===== config.mk =====
export PLATFORM = asap7
export DESIGN_NAME = alu_result_stage
export DESIGN_NICKNAME = d
export VERILOG_FILES = /design/src/rtl/alu_pkg.sv /design/src/rtl/sat_counter.sv /design/src/rtl/alu_result_stage.sv
export SDC_FILE = /design/constraint.sdc
export NUM_CORES = 1
export LEC_CHECK = 0
export ABC_AREA = 1
export BUFFER_PORTS_ARGS = -buffer_cell BUFx2_ASAP7_75t_R
export CORE_AREA = 1.2 1.2 10.6 10.8
export CORNER = BC
export CTS_CLUSTER_DIAMETER = 50
export CTS_CLUSTER_SIZE = 30
export DETAILED_ROUTE_END_ITERATION = 16
export DIE_AREA = 0 0 11.8 12
export PLACE_DENSITY = 0.74
export SLEW_MARGIN = 10
export SYNTH_ARGS = -nofsm -noshare
export SYNTH_HDL_FRONTEND = slang
export SYNTH_SLANG_ARGS = --single-unit

===== constraint.sdc =====
# times in ps, capacitances in fF
create_clock -name clk -period 160 [get_ports clk]
set_clock_uncertainty 10 [all_clocks]
set_input_delay 16 -clock clk [delete_from_list [all_inputs] [get_ports clk]]
set_output_delay 16 -clock clk [all_outputs]
set_load 1 [all_outputs]

===== src/rtl/alu_pkg.sv =====
// +----------------------------------------------------------------------------+
// | Module   : alu_pkg                                                          |
// | Purpose  : ALU op encodings and result-stage state enum.                    |
// | Revision : 1.0                                                              |
// +----------------------------------------------------------------------------+
`default_nettype none

package alu_pkg;

  localparam logic [2:0] OP_AND = 3'b000;
  localparam logic [2:0] OP_OR  = 3'b001;
  localparam logic [2:0] OP_ADD = 3'b010;
  localparam logic [2:0] OP_SUB = 3'b110;
  localparam logic [2:0] OP_SLT = 3'b111;

  typedef enum logic [1:0] {
    IDLE = 2'd0,
    HOLD = 2'd1,
    TRAP = 2'd2
  } state_e;

  // Only arithmetic ops can legitimately overflow.
  function automatic logic is_arith(input logic [2:0] op);
    return (op == OP_ADD) || (op == OP_SUB);
  endfunction

endpackage

`default_nettype wire


===== src/rtl/sat_counter.sv =====
// +----------------------------------------------------------------------------+
// | Module   : sat_counter                                                      |
// | Purpose  : Saturating up-counter with synchronous clear.                    |
// | Revision : 1.0                                                              |
// +----------------------------------------------------------------------------+
`default_nettype none

module sat_counter #(
  parameter int CNT_W = 8
) (
  input  logic             clk,
  input  logic             rst_n,
  input  logic             inc,
  input  logic             clr,
  output logic [CNT_W-1:0] count
);

  localparam logic [CNT_W-1:0] C_MAX = '1;

  logic [CNT_W-1:0] r_count;

  always_ff @(posedge clk or negedge rst_n) begin
    if (!rst_n) begin
      r_count <= '0;
    end else if (clr) begin
      r_count <= '0;
    end else if (inc && (r_count != C_MAX)) begin
      r_count <= r_count + 1'b1;
    end
  end

  assign count = r_count;

endmodule

`default_nettype wire


===== src/rtl/alu_result_stage.sv =====
// +----------------------------------------------------------------------------+
// | Module   : alu_result_stage                                                 |
// | Purpose  : Registers ALU results, qualifies overflow, raises traps.         |
// | Revision : 1.0                                                              |
// +----------------------------------------------------------------------------+
`default_nettype none

module alu_result_stage
  import alu_pkg::*;
#(
  parameter int WIDTH   = 32,
  parameter int CNT_W   = 8,
  parameter bit TRAP_EN = 1'b1
) (
  input  logic             clk,
  input  logic             rst_n,
  input  logic             in_valid,
  output logic             in_ready,
  input  logic [2:0]       op,
  input  logic [WIDTH-1:0] result,
  input  logic             overflow,
  output logic             out_valid,
  input  logic             out_ready,
  output logic [WIDTH-1:0] out_result,
  output logic             out_zero,
  output logic             out_ovf,
  output logic             trap_req,
  input  logic             trap_ack,
  output logic             sticky_ovf,
  input  logic             clr_sticky,
  output logic [CNT_W-1:0] ovf_count
);

  state_e           r_state;
  state_e           w_next_state;
  state_e           w_dest;
  logic             w_ready;
  logic             w_xfer;
  logic             w_qovf;
  logic             w_trap_go;
  logic             w_load;
  logic             r_out_valid;
  logic             r_trap_req;
  logic [WIDTH-1:0] r_out_result;
  logic             r_out_zero;
  logic             r_out_ovf;
  logic             r_sticky;

  assign w_qovf    = overflow && is_arith(op);
  assign w_trap_go = w_qovf && (TRAP_EN != 1'b0);
  assign w_xfer    = in_valid && in_ready;
  assign w_load    = w_xfer && !w_trap_go;
  assign w_dest    = w_trap_go ? TRAP : HOLD;

  // Gated by rst_n so the stage never advertises readiness while held in reset.
  assign in_ready = rst_n && w_ready;

  always_comb begin
    w_ready      = 1'b0;
    w_next_state = r_state;
    case (r_state)
      IDLE: begin
        w_ready = 1'b1;
        if (w_xfer) w_next_state = w_dest;
      end
      HOLD: begin
        w_ready = out_ready;
        if (out_ready) w_next_state = w_xfer ? w_dest : IDLE;
      end
      TRAP: begin
        if (trap_ack) w_next_state = IDLE;
      end
      default: w_next_state = IDLE;
    endcase
  end

  always_ff @(posedge clk or negedge rst_n) begin
    if (!rst_n) begin
      r_state     <= IDLE;
      r_out_valid <= 1'b0;
      r_trap_req  <= 1'b0;
    end else begin
      r_state     <= w_next_state;
      r_out_valid <= (w_next_state == HOLD);
      r_trap_req  <= (w_next_state == TRAP);
    end
  end

  // A trapping result is never loaded; the output register keeps its old value.
  always_ff @(posedge clk or negedge rst_n) begin
    if (!rst_n) begin
      r_out_result <= '0;
      r_out_zero   <= 1'b0;
      r_out_ovf    <= 1'b0;
    end else if (w_load) begin
      r_out_result <= result;
      r_out_zero   <= (result == '0);
      r_out_ovf    <= w_qovf;
    end
  end

  always_ff @(posedge clk or negedge rst_n) begin
    if (!rst_n) begin
      r_sticky <= 1'b0;
    end else if (w_xfer && w_qovf) begin
      r_sticky <= 1'b1;
    end else if (clr_sticky) begin
      r_sticky <= 1'b0;
    end
  end

  sat_counter #(
    .CNT_W (CNT_W)
  ) u_ovf_cnt (
    .clk   (clk),
    .rst_n (rst_n),
    .inc   (w_xfer && w_qovf),
    .clr   (1'b0),
    .count (ovf_count)
  );

  assign out_valid  = r_out_valid;
  assign trap_req   = r_trap_req;
  assign out_result = r_out_result;
  assign out_zero   = r_out_zero;
  assign out_ovf    = r_out_ovf;
  assign sticky_ovf = r_sticky;

endmodule

`default_nettype wire


==> results of run 1 <==
## final cells by class
type / count / share of cell area
Clock buffer: 8 / 0.01761
Inverter: 50 / 0.04579
Timing Repair Buffer: 185 / 0.2701
Sequential cell: 45 / 0.3170
Tap cell: 70 / 0.03793
Tie cell: 45 / 0.03658
Multi-Input combinational cell: 144 / 0.2750
## cells by family (layout without fill, tap and decap cells)
logic type,Yosys count,count (layout),share of synthesized area
flip-flops,45,45,0.4869
AO/OA/AOI/OAI,48,48,0.1457
AND/OR/NAND/NOR,90,90,0.2459
XOR/XNOR,6,6,0.02747
other,1,45,0.001248
buffers and inverters,58,243,0.09280
## stage by stage
stage	cell area (um^2)	power (uW)
after global placement	46.28	927.3
final	53.81	1249
after detailed placement	46.28	931.5
after CTS	53.10	1246
after global routing	53.81	1293
after floorplan	37.14	775.9
## metal layers
metal / share of wire / wire [um] / GRT usage
M2: 0.33 / 256 / 0.1291
M4: 0.085 / 66 / 0.02563
M7: 0 / 0 / 0
M5: 0.077 / 60 / 0.03261
M3: 0.51 / 392 / 0.1483
M6: 0 / 0 / 0
## worst max-delay path: stages, from the launching register on
cell         delay [ps]
DFFASRHQNx1          54
NAND2x2              16
NOR3x2               18
NAND2x2              21
BUFx6f               23
OA21x2               19
## placed cells by master, fill, tap and decap left out, types with 2 or more instances in the layout
cell / netlist / layout
NOR2x2: 3 / 3
BUFx6f: 4 / 7
BUFx3: 3 / 24
AND3x1: 2 / 2
INVx3: 0 / 3
DFFASRHQNx1: 45 / 45
OA21x2: 32 / 32
INVx2: 1 / 4
NAND2x1: 45 / 44
BUFx2: 1 / 158
NOR2x1: 26 / 26
BUFx8: 0 / 2
AND2x2: 5 / 4
OAI21x1: 12 / 12
INVx1: 47 / 41
AO21x1: 2 / 2
XOR2x2: 6 / 6
NAND2x2: 4 / 5
TIEHIx1: 1 / 45
## state kept, by name, indices dropped and copies added, names as in the netlist
signal / cells
out_ovf: 1
out_result: 32
out_zero: 1
r_state: 2
sticky_ovf: 1
u_ovf_cnt.count: 8
## worst paths after layout
check | start | end | slack, ps | cells after the start
min in group clk | result[23] | out_result[23] | 2 | 4
hold / removal | rst_n | out_result[25] | -1 | 3
hold reg to reg | sticky_ovf | sticky_ovf | 30 | 1
max in group asynchronous | rst_n | out_result[5] | 101 | 3
setup / recovery | r_state[1] | out_result[4] | -18 | 5
setup reg to reg | r_state[1] | out_result[4] | -18 | 5
## power breakdown
group,switching (uW),internal [uW],total (uW)
Sequential,64.1,454,519
Clock,134,141,275
Combinational,196,259,456
## timing repair
action | CTS | global route
gates resized for setup | 13 | 9
endpoints found under the hold margin | 79 | 1
setup buffers | 4 | 5
cloned | 1 | 0
hold buffers | 70 | 1
pin swaps | 5 | 5
setup endpoints to repair | 50 | 50
==> key figures, run 1 <==
Global routing
  • Largest net degree at the start of global routing: 46
  • Vias in the first global route: 2943
  • Global route overflow: 0
  • First-pass GRT wire length: 1274 um
  • Total track usage: 0.06891

Die
  • Chip height: 12 um
  • Row Count: 35
  • Die area: 141.6 um^2
  • DIE WIDTH: 11.80 um
  • Initial Util: 0.3969
  • Core ar.: 88.28 um^2
  • I/O pins: 88

STA
  • Hold Violations, Final: 2
  • Unrepaired setup endpoints after global routing: yes
  • Tmin final: 177.9 ps
  • Final Slew Violations: 0
  • Worst Tran Pin Value: 123.0 ps
  • Final cycle utilization of the critical path: 1.112
  • Final WS setup: -17.87 ps
  • Relative slew slack: 0.6155
  • Setup_tns: -624.3 ps
  • FMAX: 5622 MHz
  • Final setup violation count: 44
  • Min Hold Slack: -1.207 ps

Clocking
  • CTS tree: built
  • CTS Buf Count: 5
  • Clock Sinks: 45
  • Clock Path Buffers: 2
  • Worst-path clk slew: 30 ps
  • H-tree levels: 2
  • Clock tree root driver cell: BUFx2
  • Worst-skew pair later-pin latency: 39 ps

Logic synthesis
  • Share of the synthesized area in the top cell type: 0.4869
  • FF+latch count, synth: 45
  • Synth area leaders: DFFASRHQNx1 49%, NAND2x1 11%, OA21x2 9.3%
  • Syn. warnings: 1
  • Post-Syn Instances: 248
  • Post-synth top cells: 47 x INVx1, 45 x DFFASRHQNx1, 45 x NAND2x1, 32 x OA21x2, 26 x NOR2x1
  • Cell variety after synth: 26
  • Mean Syn Cell Area: 0.1413 um^2
  • Synthesized area: 35.04 um^2
  • Area leader, netlist: DFFASRHQNx1
  • Asr flop ratio synth: 1.000
  • Post-synth top flop: DFFASRHQNx1
  • Count leader, synth: INVx1
  • Sequential fraction of the synthesis area: 0.4869

Placed design
  • Dpl hpwl: 568.5 um
  • DP Worst Slack: -23.58 ps
  • Placer Congestion: 0.5374
  • Cell total after placement: 458
  • PortBufs: 86

Worst setup path
  • Crit Path Max Fanout: 15
  • Crit path capture type: flip-flop
  • Data arrival time of the critical path: 196 ps
  • Critical path class: reg2reg
  • CP Launch Type: flip-flop
  • WP data required: 178 ps

Detailed routing
  • Final wirelength: 776 um
  • DRC Markers: 0
  • Via count: 2846
  • DRT iter0 DRCs: 13
  • Routed len/inst: 1.419 um
  • Post-route ant nets: 0
  • Vias per cell: 5.203
  • Pre-antenna DRT Iters: 2

Worst hold path
  • Hold crit path type: in2async

Layout
  • Fraction of layout cells with a size suffix above 1: 0.5367
  • Ant. Diodes: 0
  • Layout Nets: 518
  • Fin util: 0.6096
  • Register area: 17.06 um^2
  • Filler cells: 496
  • Post-Layout Cell Count: 547
  • Area Growth Syn to Fin: 53.60%
  • Footprint of the multi-input gates: 14.80 um^2

Power and ir drop
  • P_leak: 0.03001 uW
  • VDD IR-drop max: 6409 uV
  • PwrDens: 23210 mW/mm^2

Run status
  • Failing checks: hold timing, setup timing
  • Outcome: finished with violations

Flow run
  • MaxCap Viol Count: 0
No activity file was read; power rests on OpenSTA's default activity.
==> run 2: changes to the inputs <==
--- a/config.mk
+++ b/config.mk
@@ -7,13 +7,13 @@
 export LEC_CHECK = 0
 export ABC_AREA = 1
 export BUFFER_PORTS_ARGS = -buffer_cell BUFx2_ASAP7_75t_R
-export CORE_AREA = 1.2 1.2 10.6 10.8
+export CORE_AREA = 1.2 1.2 10 10.2
 export CORNER = BC
 export CTS_CLUSTER_DIAMETER = 50
 export CTS_CLUSTER_SIZE = 30
 export DETAILED_ROUTE_END_ITERATION = 16
-export DIE_AREA = 0 0 11.8 12
-export PLACE_DENSITY = 0.74
+export DIE_AREA = 0 0 11.2 11.4
+export PLACE_DENSITY = 0.82
 export SLEW_MARGIN = 10
 export SYNTH_ARGS = -nofsm -noshare
 export SYNTH_HDL_FRONTEND = slang
==> run 2 against run 1 <==
Compared with the run above:
- the flow still finishes with violations (hold timing, setup timing)
- register-to-register slack hardly changed
- critical path depth is 1 higher
- sequential power about the same
- final cell count grew 1.8%
- global-route usage increased by 1.0 points
- die area decreased by 9.8%
- worst setup slack better by 0.17 ps
- routed wire length rose by 11%
- clock-buffer cell count decreased by 1
- critical path type unchanged
- largest power group unchanged
==> key figures, run 2 (same netlist as run 1, synthesis figures left out) <==
Layout
  • Commonest non-fill, non-tap cell in the layout: BUFx2
  • Max reg flops: 32
  • Layout Nets: 534
  • Area Growth Syn to Fin: 56.30%
  • Post-Layout Cell Count: 557
  • Fraction of layout cells with a size suffix above 1: 0.5497
  • Commonest cells after routing, fill and taps aside: 165 x BUFx2, 46 x NAND2x1, 45 x DFFASRHQNx1, 45 x TIEHIx1, 41 x INVx1
  • Fin util: 0.7245
  • Ant. Diodes: 0

Die
  • Core ar.: 75.58 um^2
  • Die area: 127.7 um^2
  • Initial Util: 0.4635
  • Row Count: 32
  • Chip height: 11.40 um
  • I/O pins: 88
  • DIE WIDTH: 11.20 um

Global routing
  • Total track usage: 0.07939
  • Global route overflow: 0
  • Largest net degree at the start of global routing: 46
  • First-pass GRT wire length: 1334 um
  • Vias in the first global route: 2969

STA
  • Min Hold Slack: -2.303 ps
  • Tmin final: 177.7 ps
  • FMAX: 5627 MHz
  • Final WS setup: -17.70 ps
  • Worst Tran Pin Value: 109.6 ps
  • Unrepaired setup endpoints after global routing: yes
  • Final setup violation count: 43
  • Final Slew Violations: 0
  • Relative slew slack: 0.6576
  • Final cycle utilization of the critical path: 1.111
  • Hold Violations, Final: 1

Flow run
  • MaxCap Viol Count: 0

Clocking
  • Clock tree root driver cell: BUFx2
  • Worst-skew pair later-pin latency: 41 ps
  • H-tree levels: 2
  • CTS Buf Count: 5
  • Worst-path clk slew: 34 ps
  • CTS tree: built
  • Clock Path Buffers: 2
  • Clock Sinks: 45

Worst setup path
  • Data arrival time of the critical path: 197 ps
  • Max stage delay on crit path: 53 ps
  • CP Launch Type: flip-flop
  • Crit path capture type: flip-flop
  • WP buf/inv: 1
  • Critical path class: reg2reg
  • WP data required: 179 ps
  • Crit-path slowest cell: DFFASRHQNx1
  • Critical path cell sequence: NOR2x2, NOR3x2, NAND2x1, BUFx6f, NAND2x1, OA21x2
  • Crit path max-delay family: simple AND/OR/NAND/NOR gates
  • Most frequent CP cell: NAND2x1
  • Crit Path Max Fanout: 8

Power and ir drop
  • Tot Pwr: 1251 uW
  • VDD IR-drop max: 7096 uV
  • P_leak: 0.03098 uW
  • PwrDens: 22850 mW/mm^2

Detailed routing
  • Vias per cell: 5.429
  • Post-route ant nets: 0
  • DRC Markers: 0
  • Via count: 3024
  • Routed len/inst: 1.553 um
  • DRT iter0 DRCs: 50
  • Final wirelength: 865 um
  • Pre-antenna DRT Iters: 3

Placed design
  • Placer Congestion: 0.5547
  • Cell total after placement: 454
  • DP Worst Slack: -12.26 ps
  • PortBufs: 86
  • Dpl hpwl: 583.9 um

Run status
  • Failing checks: hold timing, setup timing
  • Outcome: finished with violations

Worst hold path
  • Hold crit path type: in2async
## run 2: cell types whose count changed in the layout (fill, tap and decap cells not counted), sizes merged
cell   change
BUF       +14
INV        +1
NAND2      +1
## run 2: worst register-to-register path, delay by kind of cell (launching register included)
| family | cells | stage delay [ps] |
|---|---|---|
| buf+inv | 1 | 22 |
| compound gates | 1 | 17 |
| simple gates | 4 | 63 |
| flops | 1 | 53 |
## run 2: power by group
part           internal, uW  switching, uW  total, uW
Combinational           266            203        469
Clock                   119            144        263
Sequential              454           64.1        518
## run 2: metrics by stage
step	area, um^2	TNS (ps)
5_1_grt	54.76	-778.6
2_1_floorplan	37.14	-557.2
6_report	54.76	-566.0
4_1_cts	53.10	-602.1
3_3_place_gp	46.45	-296.9
3_5_place_dp	46.45	-383.5
## run 2: layout make-up
class / count / area [um^2]
clock buffer: 7 / 0.7727
clock inverter: 1 / 0.1021
fill: 388 / 20.82
inverter: 50 / 2.464
multi-input combinational: 145 / 14.84
sequential: 45 / 17.06
tap: 64 / 1.866
tie: 45 / 1.968
timing repair buffer: 200 / 15.69
## run 2: repair_timing
item                                   CTS  global route
gates resized for setup                 10            12
hold buffers                            71             8
setup buffers                            4             8
cloned                                   1             4
pin swaps                                5             5
setup endpoints to repair               47            50
endpoints found under the hold margin   79             8
## run 2: final timing paths
kind | depth (start not counted) | end | slack, ps | from
worst min register to register | 1 | sticky_ovf | 30 | sticky_ovf
worst min-delay path | 3 | out_result[18] | -2 | rst_n
max in group asynchronous | 3 | u_ovf_cnt.count[3] | 106 | rst_n
worst max-delay path | 6 | out_result[31] | -18 | r_state[0]
min in group clk | 4 | out_result[17] | 0.02 | result[17]
worst max register to register | 6 | out_result[31] | -18 | r_state[0]
## run 2: per-layer routing
metal,routed length (um),up-vias,GRT usage
M4,82,50,0.03188
M2,281,1607,0.1555
M1,-,1183,-
M5,44,0,0.02720
M7,0,-,0
M6,0,0,0
M3,456,184,0.1707
==> run 3: changes to the inputs <==
--- a/config.mk
+++ b/config.mk
@@ -5,14 +5,14 @@
 export SDC_FILE = /design/constraint.sdc
 export NUM_CORES = 1
 export LEC_CHECK = 0
-export ABC_AREA = 1
 export BUFFER_PORTS_ARGS = -buffer_cell BUFx2_ASAP7_75t_R
-export CORE_AREA = 1.2 1.2 10 10.2
+export CORE_AREA = 1.2 1.2 9.6 9.8
 export CORNER = BC
 export CTS_CLUSTER_DIAMETER = 50
 export CTS_CLUSTER_SIZE = 30
 export DETAILED_ROUTE_END_ITERATION = 16
-export DIE_AREA = 0 0 11.2 11.4
+export DIE_AREA = 0 0 10.8 11
+export HOLD_SLACK_MARGIN = 10.0
 export PLACE_DENSITY = 0.82
 export SLEW_MARGIN = 10
 export SYNTH_ARGS = -nofsm -noshare
==> run 3 against run 2 <==
Compared with the run above:
- the run ends with setup timing unresolved
- fmax fell by 0.18%
- non-clock buffer count rose by 1
- sequential cell count did not move
- sequential power fell by 0.8%
- combinational power rose by 10%
==> key figures, run 3 <==
Worst setup path
  • WP buf/inv: 1
  • Crit-path slowest cell: DFFASRHQNx1
  • Critical path class: reg2reg
  • Data arrival time of the critical path: 198 ps
  • CP Launch Type: flip-flop
  • Crit path capture type: flip-flop
  • Crit Path Max Fanout: 5
  • Crit path max-delay family: simple AND/OR/NAND/NOR gates
  • WP data required: 180 ps
  • Max stage delay on crit path: 47 ps
  • R2r setup slk: -18 ps
  • Critical path cell sequence: OR4x1, OR5x1, AND4x2, BUFx3, NOR2x1

Clocking
  • Clock Sinks: 45
  • CTS tree: built
  • CTS Buf Count: 5
  • Clock Path Buffers: 2
  • Worst-skew pair later-pin latency: 40 ps
  • Worst-path clk slew: 31 ps
  • H-tree levels: 2
  • Clock tree root driver cell: BUFx2

Detailed routing
  • DRT M2 WL: 251 um
  • Routed len/inst: 1.707 um
  • Pre-antenna DRT Iters: 4
  • M3 wire length: 455 um
  • Vias per cell: 5.764
  • Final wirelength: 881 um
  • Wire length on M4: 86 um
  • DRT iter0 DRCs: 74
  • Via count: 2974
  • Post-route ant nets: 0
  • DRC Markers: 0

STA
  • Hold Violations, Final: 0
  • Final cycle utilization of the critical path: 1.113
  • Final setup violation count: 44
  • Final Slew Violations: 0
  • Final WS setup: -18.03 ps
  • Worst Tran Pin Value: 108.5 ps
  • Unrepaired setup endpoints after global routing: yes
  • FMAX: 5617 MHz
  • Tmin final: 178.0 ps
  • Relative slew slack: 0.6610
  • Min Hold Slack: 7.736 ps

Layout
  • Layout Nets: 495
  • Register area: 17.06 um^2
  • Commonest cells after routing, fill and taps aside: 168 x BUFx2, 45 x DFFASRHQNx1, 45 x TIEHIx1
  • Ant. Diodes: 0
  • Area Growth Syn to Fin: 64.16%
  • Filler cells: 349
  • Max reg flops: 32
  • Footprint of the multi-input gates: 11.43 um^2
  • Commonest non-fill, non-tap cell in the layout: BUFx2
  • Fraction of layout cells with a size suffix above 1: 0.5727

Power and ir drop
  • P_leak: 0.02750 uW
  • VDD IR-drop max: 7986 uV
  • Internal power: 911.8 uW
  • Clock network power share: 0.213
  • PwrDens: 25580 mW/mm^2
  • Switching power: 398.3 uW
  • Switching Share: 0.3040
  • Comb power frac: 0.395
  • Sequential Power Share: 0.392

Logic synthesis
  • Post-synth top flop: DFFASRHQNx1
  • Post-synth top cells: 48 x INVx1, 45 x DFFASRHQNx1, 34 x OA21x2, 34 x OR3x1, 8 x BUFx2
  • Count leader, synth: INVx1
  • Sequential fraction of the synthesis area: 0.5467
  • Mean Syn Cell Area: 0.1479 um^2
  • Asr flop ratio synth: 1.000
  • Syn. warnings: 1
  • Area leader, netlist: DFFASRHQNx1
  • Synth area leaders: DFFASRHQNx1 55%, OA21x2 11%, OR3x1 9.5%
  • FF+latch count, synth: 45
  • Share of the synthesized area in the top cell type: 0.5467
  • Cell variety after synth: 26
  • Synthesized area: 31.20 um^2
  • Post-Syn Instances: 211

Placed design
  • DP Worst Slack: -24.42 ps
  • Dpl hpwl: 557.5 um
  • Placer Congestion: 0.5388
  • PortBufs: 86

Global routing
  • Total track usage: 0.09017
  • Vias in the first global route: 2952
  • Global route overflow: 0
  • First-pass GRT wire length: 1350 um
  • Largest net degree at the start of global routing: 46

Die
  • I/O pins: 88
  • Chip height: 11 um
  • Die area: 118.8 um^2
  • Row Count: 31
  • DIE WIDTH: 10.80 um
  • Core ar.: 69.60 um^2
  • Initial Util: 0.4483

Flow run
  • MaxCap Viol Count: 0

Run status
  • Outcome: finished with violations
  • Failing checks: setup timing

Worst hold path
  • Hold crit path type: in2async
## run 3: metrics by stage
step | instance area, um^2 | util | setup TNS, ps | power [uW] | cells
2_1_floorplan | 33.33 | - | -1028 | 769.8 | 255
3_3_place_gp | 42.72 | 0.6137 | -375.1 | 954.3 | 417
3_5_place_dp | 42.72 | 0.6137 | -433.3 | 959.3 | 417
4_1_cts | 50.46 | 0.7250 | -662.2 | 1281 | 511
5_1_grt | 51.22 | 0.7359 | -909.3 | 1349 | 516
6_report | 51.22 | 0.7359 | -645.5 | 1310 | 516
## run 3: what timing repair did
item	4_1_cts	5_1_grt
hold buffers	81	0
cloned	3	0
setup endpoints to repair	46	48
setup buffers	2	5
endpoints found under the hold margin	83	0
pin swaps	34	8
gates resized for setup	18	12
## run 3: worst register-to-register path: stages (launching register included)
cell and delay (ps):
DFFASRHQNx1 47, OR4x1 31, OR5x1 38, AND4x2 22
BUFx3 13, NOR2x1 7
## run 3: routing by layer
layer | GRT usage | part of all wire | up-vias
M1 | - | - | 1128
M2 | 0.1531 | 0.28 | 1548
M3 | 0.1964 | 0.52 | 229
M4 | 0.03309 | 0.098 | 69
M5 | 0.05689 | 0.098 | 0
M6 | 0 | 0 | 0
M7 | 0 | 0 | -
## run 3: logic make-up after synthesis
kind of cell | count (synthesis) | synth area share
compound gates | 43 | 0.1486
flops | 45 | 0.5467
simple gates | 61 | 0.1935
xor+xnor | 3 | 0.01636
other cells | 1 | 0.001402
buf+inv | 58 | 0.09346
## run 3: cell type report
type,count,share of cell area
Clock buffer,8,0.01850
Inverter,48,0.04327
Timing Repair Buffer,201,0.3083
Tie cell,45,0.03843
Sequential cell,45,0.3330
Tap cell,62,0.03530
Multi-Input combinational cell,107,0.2232
## run 3: power by group through the flow
stage	registers [uW]	clock network [uW]	logic, uW
floorplan	532	0	238
global placement	523	0	431
detailed placement	525	0	434
CTS	513	277	490
global route	518	289	542
finish	514	278	518
## run 3: final timing paths
path / cells after the start / from / end
max: 5 / u_ovf_cnt.count[2] / u_ovf_cnt.count[3]
min: 4 / rst_n / out_result[23]
max reg2reg: 5 / u_ovf_cnt.count[2] / u_ovf_cnt.count[3]
min reg2reg: 1 / sticky_ovf / sticky_ovf
max in group asynchronous: 4 / rst_n / out_result[1]
min in group clk: 6 / clr_sticky / sticky_ovf
